[src/rtl/fixed_point_divider_pkg.sv]
// Shared definitions for the fixed-point divider slice.
// Default widths, FSM encoding and Q-format limit constants.
package fixed_point_divider_pkg;

  localparam int N_DEF    = 16;
  localparam int FRAC_DEF = 10;

  typedef enum logic [1:0] {
    IDLE = 2'd0,
    CALC = 2'd1,
    FIX  = 2'd2,
    DONE = 2'd3
  } state_t;

  localparam logic [N_DEF-1:0] FP_MAX = 16'h7FFF;
  localparam logic [N_DEF-1:0] FP_MIN = 16'h8000;

endpackage

[src/rtl/fixed_point_saturate.sv]
// Applies a sign to an unsigned wide magnitude and clamps
// the result into a signed N-bit word, flagging saturation.
module fixed_point_saturate
  import fixed_point_divider_pkg::*;
#(
  parameter int N = N_DEF,
  parameter int W = N_DEF + FRAC_DEF
) (
  input  logic [W-1:0] mag,
  input  logic         sign,
  output logic [N-1:0] value,
  output logic         overflow
);

  localparam logic [N-1:0] MAX = {1'b0, {(N-1){1'b1}}};
  localparam logic [N-1:0] MIN = {1'b1, {(N-1){1'b0}}};
  localparam logic [W-1:0] POS_LIM = W'(MAX);
  localparam logic [W-1:0] NEG_LIM = W'(MIN);

  // A negative result may reach one step further than a positive one.
  always_comb begin
    value    = mag[N-1:0];
    overflow = 1'b0;
    if (!sign && mag > POS_LIM) begin
      value    = MAX;
      overflow = 1'b1;
    end else if (sign && mag > NEG_LIM) begin
      value    = MIN;
      overflow = 1'b1;
    end else if (sign) begin
      value = -mag[N-1:0];
    end
  end

endmodule

[src/rtl/fixed_point_divider.sv]
// Sequential signed fixed-point divider, one quotient bit per clock.
// Restoring division on magnitudes, then sign fix and saturation.
module fixed_point_divider
  import fixed_point_divider_pkg::*;
#(
  parameter int N    = N_DEF,
  parameter int FRAC = FRAC_DEF
) (
  input  logic         clk,
  input  logic         reset,
  input  logic         enable,
  input  logic         start,
  input  logic [N-1:0] dividend,
  input  logic [N-1:0] divisor,
  output logic         busy,
  output logic         finish,
  output logic [N-1:0] quotient,
  output logic         overflow,
  output logic         div_by_zero
);

  localparam int W  = N + FRAC;
  localparam int CW = $clog2(W);
  localparam logic [CW-1:0] LAST = CW'(W - 1);
  localparam logic [N-1:0] MAX = {1'b0, {(N-1){1'b1}}};
  localparam logic [N-1:0] MIN = {1'b1, {(N-1){1'b0}}};

  state_t state;
  state_t state_nx;

  logic [W-1:0]  work;
  logic [N-1:0]  rem;
  logic [N-1:0]  b_mag;
  logic          sign;
  logic [CW-1:0] count;

  logic [N-1:0]  a_abs;
  logic [N-1:0]  b_abs;
  logic [N:0]    rem_sh;
  logic [N-1:0]  rem_tr;
  logic          q_bit;
  logic          accept;
  logic          zero_div;
  logic [N-1:0]  sat_val;
  logic          sat_ovf;

  assign a_abs    = dividend[N-1] ? -dividend : dividend;
  assign b_abs    = divisor[N-1] ? -divisor : divisor;
  assign zero_div = (divisor == '0);
  assign accept   = start && (state == IDLE || state == DONE);

  // The stored remainder is always below b, so it fits in N bits.
  assign rem_sh = {rem, work[W-1]};
  assign q_bit  = (rem_sh >= {1'b0, b_mag});
  assign rem_tr = rem_sh[N-1:0] - b_mag;

  fixed_point_saturate #(
    .N(N),
    .W(W)
  ) u_sat (
    .mag      (work),
    .sign     (sign),
    .value    (sat_val),
    .overflow (sat_ovf)
  );

  always_ff @(posedge clk) begin
    if (reset) begin
      state <= IDLE;
    end else if (enable) begin
      state <= state_nx;
    end
  end

  always_comb begin
    state_nx = state;
    unique case (state)
      IDLE, DONE: begin
        if (start) state_nx = zero_div ? FIX : CALC;
      end
      CALC: begin
        if (count == LAST) state_nx = FIX;
      end
      FIX: state_nx = DONE;
      default: state_nx = IDLE;
    endcase
  end

  always_comb begin
    busy   = (state == CALC) || (state == FIX);
    finish = (state == DONE);
  end

  always_ff @(posedge clk) begin
    if (reset) begin
      work        <= '0;
      rem         <= '0;
      b_mag       <= '0;
      sign        <= 1'b0;
      count       <= '0;
      quotient    <= '0;
      overflow    <= 1'b0;
      div_by_zero <= 1'b0;
    end else if (enable) begin
      if (accept) begin
        sign        <= dividend[N-1] ^ divisor[N-1];
        b_mag       <= b_abs;
        work        <= {a_abs, {FRAC{1'b0}}};
        rem         <= '0;
        count       <= '0;
        overflow    <= 1'b0;
        div_by_zero <= zero_div;
      end else if (state == CALC) begin
        rem   <= q_bit ? rem_tr : rem_sh[N-1:0];
        work  <= {work[W-2:0], q_bit};
        count <= (count == LAST) ? '0 : count + 1'b1;
      end else if (state == FIX) begin
        if (div_by_zero) begin
          quotient <= sign ? MIN : MAX;
        end else begin
          quotient <= sat_val;
          overflow <= sat_ovf;
        end
      end
    end
  end

endmodule

[config.mk]
export PLATFORM = asap7
export DESIGN_NAME = fixed_point_divider
export DESIGN_NICKNAME = d
export VERILOG_FILES = /design/src/rtl/fixed_point_divider_pkg.sv /design/src/rtl/fixed_point_saturate.sv /design/src/rtl/fixed_point_divider.sv
export SDC_FILE = /design/constraint.sdc
export NUM_CORES = 1
export LEC_CHECK = 0
export BUFFER_PORTS_ARGS = -buffer_cell BUFx4_ASAP7_75t_R
export CORE_ASPECT_RATIO = 1.4
export CORE_MARGIN = 1.2
export CORE_UTILIZATION = 50
export CORNER = WC
export CTS_BUF_LIST = BUFx4_ASAP7_75t_R BUFx8_ASAP7_75t_R
export DETAILED_ROUTE_END_ITERATION = 12
export PLACE_DENSITY = 0.71
export SYNTH_ARGS = -nofsm -noshare
export SYNTH_HDL_FRONTEND = slang
export SYNTH_SLANG_ARGS = --single-unit
[constraint.sdc]
# times in ps, capacitances in fF
create_clock -name clk -period 1045 [get_ports clk]
set_input_delay 261.25 -clock clk [delete_from_list [all_inputs] [get_ports clk]]
set_output_delay 261.25 -clock clk [all_outputs]
set_load 5 [all_outputs]
# [Word-level counts from Yosys, hierarchy flattened]
# Index checks and enable logic that the tools add are counted.
[op_classes] add_sub_neg=5 reduce_logical=16 bitwise_logic=3 n_mux=25 n_eq_ne=8 magnitude_cmp=3
[ops] operator="16-bit 2-to-1 mux" count=10
[ops] operator="26-bit 2-to-1 mux" count=2
[ops] operator="16-bit negator" count=3
[ops] operator="26-bit by 15-bit > comparator with 1-bit output, second input constant" count=1
[ops] operator="26-bit by 16-bit > comparator with 1-bit output, second input constant" count=1
[ops] operator="17-bit by 16-bit greater-or-equal comparator with 1-bit output" count=1
[ops] operator="16-bit logical NOT" count=1
[ops] operator="16-bit subtractor" count=1
[ops] operator="5-bit 2-to-1 mux" count=3
[ops] operator="4-bit AND reduction" count=2
[ops] operator="1-bit 2-to-1 mux" count=6
[ops] operator="2-bit 2-to-1 mux" count=3
[ops] operator="2-bit != test, second input constant" count=3
[ops] operator="2-bit one-hot mux with 3 select lines" count=1
[ops] operator="5-bit by 1-bit adder with 5-bit output, second input constant" count=1
[ops] operator="5-bit == test, second input constant" count=1
[ops] operator="2-bit == test, second input constant" count=2
[ops] operator="2-bit AND reduction" count=2
[ops] operator="2-bit nonzero test" count=2
[ops] operator="1-bit logical AND" count=3
[ops] operator="3-bit AND reduction" count=1
[ops] operator="2-bit by 1-bit == test with 1-bit output, second input constant" count=1
[ops] operator="2-bit logical NOT" count=1
[ops] operator="1-bit logical OR" count=2
[ops] operator="other kinds (5)" count=6
[totals] in_bits=36 reg_bits=84

# [Logic depth before layout (Yosys ltp)]
# Gate-level depths: netlist of run 1.
[logic_depth] ltp_word=8 depth_mapped=12

# [By module]
# A second synthesis of run 1 with hierarchy kept.
[hier_totals] hier_cells=818 area_unflattened_um2=96.345
[modules_own_cells] module="fixed_point_divider" area_each_um2=85.453 seq_area_each_um2=24.494 cells_each=725 instances=1
[modules_own_cells] module="fixed_point_saturate" area_each_um2=10.891 seq_area_each_um2=0.000 cells_each=93 instances=1

# [Worst setup path before layout of run 1]
# OpenSTA, ideal clock, no wires.
[synth_timing] path_kind="input to register" start="input port divisor[3]" end="register div_by_zero" arrival_time_ps=752.9 cell_stages=9 setup_ps=27.6 path_slack_ps=264.6 path_cell_list="OR5x2 -> OR5x2 -> OR3x1 -> OR3x1 -> OR2x2 -> OR3x1 -> NAND2x1 -> OA211x2 -> BUFx2"
[synth_via] elab_chain_len=1
[synth_lines] item="start: declaration" line_no="fixed_point_divider.sv:14" text="input logic [N-1:0] divisor,"
[synth_lines] item="16-bit logical NOT" line_no="fixed_point_divider.sv:49" text="assign zero_div = (divisor == '0);"
[synth_lines] item="end signal: assignment" line_no="fixed_point_divider.sv:112" text="div_by_zero <= zero_div;"
[synth_lines] item="end: declaration" line_no="fixed_point_divider.sv:19" text="output logic div_by_zero"
# No other way between the ends.
# A chain may end at the register's enable or synchronous reset.

# [Worst setup path in the final report of run 1]
[layout_timing] start="input port divisor[3]" end="register state[1]"
[layout_via] elab_chain_len=4
[layout_lines] item="16-bit logical NOT" line_no="fixed_point_divider.sv:49"
[layout_lines] item="2-bit 2-to-1 mux (2 in a row)" line_no="fixed_point_divider.sv:79" text="if (start) state_nx = zero_div ? FIX : CALC;"
[layout_lines] item="2-bit one-hot mux with 3 select lines" line_no="fixed_point_divider.sv:77" text="unique case (state)"
[layout_lines] item="end signal: assignment" line_no="fixed_point_divider.sv:71" text="state <= state_nx;"
[layout_lines] item="end: declaration" line_no="fixed_point_divider.sv:28" text="state_t state;"
# No other way between the ends. The select of a mux whose other input is x is not followed.

==> results.json, run 1 <==
{
  "layout_common_cells": "DFFHQNx1 (84), INVx1 (75), BUFx4 (64)",
  "top_level_ports": 56,
  "setup_violations": 0,
  "clkTransAtPathRegs_ps": 41,
  "maxCapViolations": 0,
  "ys_warn_count": 1,
  "cp_top_family": "simple AND/OR/NAND/NOR gates",
  "setup_ws_ps": 310,
  "dieHeight_um": 18.1,
  "portBuffers": 55,
  "area_growth_pct": 6.87,
  "peakVddDrop_uv": 996,
  "gr-usage-all-layers_pct": 8.91,
  "wl_per_cell_um": 2.07,
  "crit_top_cell": "OR3x1",
  "synth_seq_cells": 84,
  "ys_async_sr_fraction_pct": 0,
  "crit_fanout": 4,
  "leakage_nw": 1240,
  "synth_cell_types": 36,
  "grt_pass1_wl_um": 2870,
  "syn-num-nets": 772,
  "worst_r2r_path_depth": 9,
  "synth_top_cells_by_area": "DFFHQNx1 (28%), XNOR2x2 (8.3%), NAND2x1 (5.6%), BUFx2 (5.2%), OA21x2 (5.1%)",
  "slew_violations": 0,
  "postCtsHoldBufs": 0,
  "path_buf_inv": 1,
  "clk_root_buffer_cell": "BUFx4",
  "finalHoldViolCount": 0,
  "detailed_place_hpwl_um": 1310,
  "cts_resized": 0,
  "numCtsBuffers": 9,
  "worst_path_max_delay_cell": "OR5x2",
  "mostFrequentLayoutCell": "DFFHQNx1",
  "rsz0062_at_grt": "false",
  "fin_crit_sh_pct": 70.4,
  "rows": 57,
  "cts_tree": "done",
  "wl_um": 1780,
  "vias": 6457,
  "fill_cells": 945,
  "synth_cells": 735,
  "outcome": "completed",
  "grt_pass1_vias": 6231,
  "preCtsSetupSlack_ps": 211,
  "netlist_area_um2": 88.5,
  "drt-initial-drc-count": 163,
  "max_slew_margin_pct": 13.9,
  "layout-drive-gt1-share_pct": 38.6,
  "hold_slack_ps": 81.8,
  "startpoint_type": "input pin",
  "min_delay_path_depth": 1,
  "dieArea_um2": 248,
  "crit_path_end_kind": "flip-flop",
  "drc": 0,
  "min_period_ps": 735,
  "dp_cells": 844,
  "powerDensity_nw_per_um2": 2130,
  "tns_ps": 0,
  "power.total_w": 0.000202,
  "diodes": 0,
  "final_nets": 778,
  "clock_latency_ps": 97,
  "tightest_slew_ps": 275,
  "synth_area_leader_cell": "DFFHQNx1",
  "via_per_inst": 7.51,
  "synth_top_area_share_pct": 27.7,
  "place.gp.congestion": 0.526,
  "clk_path_buf_depth": 2,
  "initial_core_util_pct": 51.4,
  "worstPathArrival_ps": 804,
  "core_um2": 172,
  "cts_max_level": 3,
  "cp.required_ps": 1114,
  "postSynthAreaPerCell_um2": 0.120,
  "max_freq_ghz": 1.36,
  "drtAntennaViolNets": 0,
  "grt.overflow.total": 0,
  "grt_max_degree": 38,
  "cts_setup_buffers": 0,
  "seq_area_frac_synth_pct": 27.7,
  "cts_sinks": 84,
  "die-width_um": 13.6,
  "drt_first_pass_iters": 4,
  "cp_cell_sequence": "BUFx4 > OR5x2 > OR5x2 > OR3x1 > OR3x1 > OR2x2 > OR3x1 > AND5x1 > AOI211x1",
  "instances_no_fill": 860,
  "path_class": "in -> reg",
  "synthFlopType": "DFFHQNx1",
  "fin_skew_ps": 6.86,
  "worstHoldPathType": "reg -> reg",
  "cpPeakStageDelay_ps": 101,
  "path_depth": 9
}
-- cells in the mapped netlist (all sizes together), types with 14 or more instances --
cell type,count
DFFHQN,84
INV,77
BUF,64
XNOR2,46
OA21,44
NOR2,32
OA211,36
AND2,40
AO21,34
AO32,18
AND3,25
OR3,44
OAI21,21
NAND2,57
AO221,15
XOR2,17
AOI21,14
-- sequential cells by signal, indices dropped and copies added (netlist names) --
signal       count
quotient        16
work            26
b_mag           16
state            2
sign             1
div_by_zero      1
overflow         1
count            5
rem             16
-- logic make-up after synthesis --
kind of cell    Yosys count  synth area share [%]
compound gates          199                  25.9
xor+xnor                 63                  11.4
fa+ha+maj                 8                  1.27
buf+inv                 141                  9.14
flops                    84                  27.7
simple gates            240                  24.6
-- cell type report --
cell class / instances / area, um2 / share of cell area, %
clock buffers: 9 / 0.919 / 0.971
clock inverters: 7 / 0.627 / 0.663
inverters: 77 / 3.40 / 3.59
multi-input cells: 510 / 55.9 / 59.1
flip-flops and latches: 84 / 24.5 / 25.9
well taps: 114 / 3.32 / 3.51
repair buffers: 59 / 5.90 / 6.24
-- through the flow --
step	util, %	cell area [um2]
finish	55.0	94.6
global route	55.0	94.6
CTS	55.0	94.6
detailed placement	54.1	93.0
global placement	54.1	93.0
floorplan	-	88.5
-- worst register-to-register path, stage by stage (launching register included) --
cell	delay, ps
DFFHQNx1	114
XNOR2x2	73
AND2x2	31
AO32x1	57
OA22x2	48
NOR2x1	48
OA21x2	127
OR3x1	54
XNOR2x2	53
AO32x1	46
-- layer usage --
layer / track usage, % / up-vias / wire length [um]
M1: - / 2543 / -
M2: 17.5 / 3577 / 607
M3: 20.6 / 289 / 988
M4: 2.10 / 48 / 124
M5: 2.54 / 0 / 58
M6: 0 / 0 / 0
M7: 0 / - / 0
-- worst paths after layout --
path                    from       end  slack [ps]
setup / recovery  divisor[3]  state[1]         310
hold / removal      count[4]  count[4]          82
setup reg to reg    b_mag[5]   rem[13]         390
hold reg to reg     count[4]  count[4]          82
-- power by group --
part           internal, W  switching, W
clock            0.0000151     0.0000287
sequential       0.0000799    0.00000524
combinational    0.0000369     0.0000347
total             0.000132     0.0000687
(Power assumes the default switching activity.)
==> inputs of run 2 (changes only) <==
ABC_AREA = 1   (was unset)
clock period = 700 ps   (was 1045 ps; I/O delays follow)
==> results.json, run 2 <==
{
  "dp_cells": 959,
  "clock_latency_ps": 96,
  "drt-initial-drc-count": 95,
  "synthFlopType": "DFFHQNx1",
  "grt_max_degree": 36,
  "dieArea_um2": 262,
  "instances_no_fill": 975,
  "synth_seq_cells": 84,
  "area_growth_pct": 8.38,
  "synth_top_cells_by_area": "DFFHQNx1 (26%), AOI21x1 (11%), NAND2x1 (8.2%), OAI21x1 (6.9%), INVx1 (6.2%)",
  "largest_reg_flops": 26,
  "numCtsBuffers": 9,
  "max_freq_ghz": 1.76,
  "worstHoldPathType": "reg -> reg",
  "syn-num-nets": 858,
  "p_sw_share_pct": 40.9,
  "cp_top_family": "simple AND/OR/NAND/NOR gates",
  "final_nets": 889,
  "leakage_nw": 1280,
  "layout_common_cells": "INVx1 (135), NAND2x1 (89), AOI21x1 (89)",
  "crit_top_cell": "AOI21x1",
  "gr-usage-all-layers_pct": 8.53,
  "grt.overflow.total": 0,
  "path_class": "reg -> reg",
  "powerDensity_nw_per_um2": 3690,
  "ys_warn_count": 1,
  "core_um2": 184,
  "drtAntennaViolNets": 0,
  "rrSetupSlack_ps": 132,
  "seq_power_share_pct": 34.9,
  "initial_core_util_pct": 51.5,
  "ys_async_sr_fraction_pct": 0,
  "startpoint_type": "flip-flop",
  "power_frac_clock_pct": 17.9,
  "drc": 0,
  "clk_root_buffer_cell": "BUFx4",
  "postSynthAreaPerCell_um2": 0.115,
  "die-width_um": 14.0,
  "cp_cell_sequence": "INVx2 > NAND2x2 > NAND2x2 > NOR2x1 > AND2x2 > NAND2x1 > INVx2 > AOI21x1 > BUFx6f > AOI21x1 > OAI21x1 > AOI21x1",
  "cpPeakStageDelay_ps": 120,
  "finish.utilization_pct": 55.8,
  "cts_setup_buffers": 0,
  "rsz0062_at_grt": "false",
  "synth_most_common_cell": "INVx1",
  "min_period_ps": 568,
  "synth_area_leader_cell": "DFFHQNx1",
  "largest_register": "work",
  "peakVddDrop_uv": 1290,
  "tightest_slew_ps": 262,
  "wl_per_cell_um": 1.81,
  "fin_crit_sh_pct": 81.1,
  "grt_pass1_vias": 6465,
  "cts_tree": "done",
  "synth_top_area_share_pct": 25.8,
  "drt_first_pass_iters": 3,
  "netlist_area_um2": 94.8,
  "dieHeight_um": 18.7,
  "setup_violations": 0,
  "seq_area_frac_synth_pct": 25.8,
  "path_buf_inv": 3,
  "synth_common_cells": "INVx1 (135), AOI21x1 (89), NAND2x1 (89)",
  "via_per_inst": 6.74,
  "postCtsHoldBufs": 0,
  "top_level_ports": 56,
  "diodes": 0,
  "crit_path_end_kind": "flip-flop",
  "worstPathArrival_ps": 658,
  "outcome": "completed",
  "pwr-share-comb_pct": 47.2,
  "clk_path_buf_depth": 2,
  "cts_max_level": 3,
  "synth_cell_types": 36,
  "power.total_w": 0.000379,
  "mostFrequentLayoutCell": "INVx1",
  "layout-drive-gt1-share_pct": 25.0,
  "grt_pass1_wl_um": 2960,
  "fill_cells": 999,
  "place.gp.congestion": 0.570,
  "internal_power_w": 0.000223,
  "m2Wirelength_um": 647,
  "finalHoldViolCount": 0,
  "crit_fanout": 16,
  "cp.required_ps": 790,
  "fin_skew_ps": 7.16,
  "portBuffers": 55,
  "tns_ps": 0,
  "wl_m4_um": 90,
  "cts_sinks": 84,
  "rows": 59,
  "slew_violations": 0,
  "cts_resized": 0,
  "worst_path_max_delay_cell": "DFFHQNx1",
  "detailed_place_hpwl_um": 1390,
  "wl_m3_um": 976,
  "synth_cells": 821,
  "wl_um": 1760,
  "maxCapViolations": 0,
  "vias": 6573,
  "max_slew_margin_pct": 18.1,
  "clkTransAtPathRegs_ps": 41,
  "p_sw_w": 0.000155
}
-- run 2: changes by cell type after synthesis, sizes merged, moves of 28 or more --
| cell | change |
|---|---|
| AOI21 | +75 |
| XNOR2 | -30 |
| NAND2 | +36 |
| INV | +66 |
| OR3 | -28 |
| OA211 | -33 |
| OAI21 | +35 |
-- run 2: worst reg2reg max path, delay by kind of cell (launching register included) --
| family | cells | stage delay [ps] |
|---|---|---|
| AOI/OAI and AO/OA | 4 | 156 |
| DFF | 1 | 120 |
| buffers and inverters | 3 | 130 |
| and+or+nand+nor | 5 | 157 |
-- run 2: per-layer routing --
metal | global-route usage (%) | vias up | part of all wire (%)
M3 | 19.6 | 207 | 55
M1 | - | 2723 | -
M5 | 2.12 | 2 | 2.6
M2 | 17.6 | 3595 | 37
M7 | 0 | - | 0
M6 | 0 | 0 | 0
M4 | 1.54 | 46 | 5.1
-- run 2: power by group through the flow --
stage	registers, W	clock network (W)	logic, W
2_1_floorplan	0.000135	0	0.000161
3_3_place_gp	0.000137	0	0.000178
3_5_place_dp	0.000137	0	0.000180
4_1_cts	0.000132	0.0000683	0.000180
5_1_grt	0.000133	0.0000723	0.000189
6_report	0.000132	0.0000678	0.000179
-- run 2: logic make-up (layout without fill, tap and decap cells) --
kind of cell,count (synthesis),count (layout),synth area share (%)
adder cells (fa/ha/maj),5,5,0.769
flip-flops,84,84,25.8
buffers and inverters,184,220,10.2
AND/OR/NAND/NOR,240,240,23.9
XOR/XNOR,51,51,8.63
AO/OA/AOI/OAI,257,257,30.6
-- run 2: path summary, 6_finish.rpt --
| path | from | end | depth (start not counted) |
|---|---|---|---|
| max | rem[8] | rem[4] | 12 |
| min | b_mag[10] | b_mag[10] | 1 |
| max reg2reg | rem[8] | rem[4] | 12 |
| min reg2reg | b_mag[10] | b_mag[10] | 1 |
-- run 2: final cells by class --
| type | instances | area (um2) | share of cell area, % |
|---|---|---|---|
| tap | 118 | 3.44 | 3.35 |
| clock inverter | 5 | 0.437 | 0.426 |
| timing repair buffer | 61 | 6.14 | 5.98 |
| multi-input combinational | 553 | 60.6 | 59.0 |
| inverter | 143 | 6.37 | 6.20 |
| clock buffer | 11 | 1.20 | 1.16 |
| sequential | 84 | 24.5 | 23.8 |
-- run 2: metrics by stage --
step                      cell area [um2]  hold slack, ps  setup slack, ps
after global routing                  103            97.7              107
after CTS                             103            94.8              132
after global placement                101            91.6              121
final                                 103            94.3              132
after detailed placement              101            92.6              114
after floorplan                      94.8            85.1              188
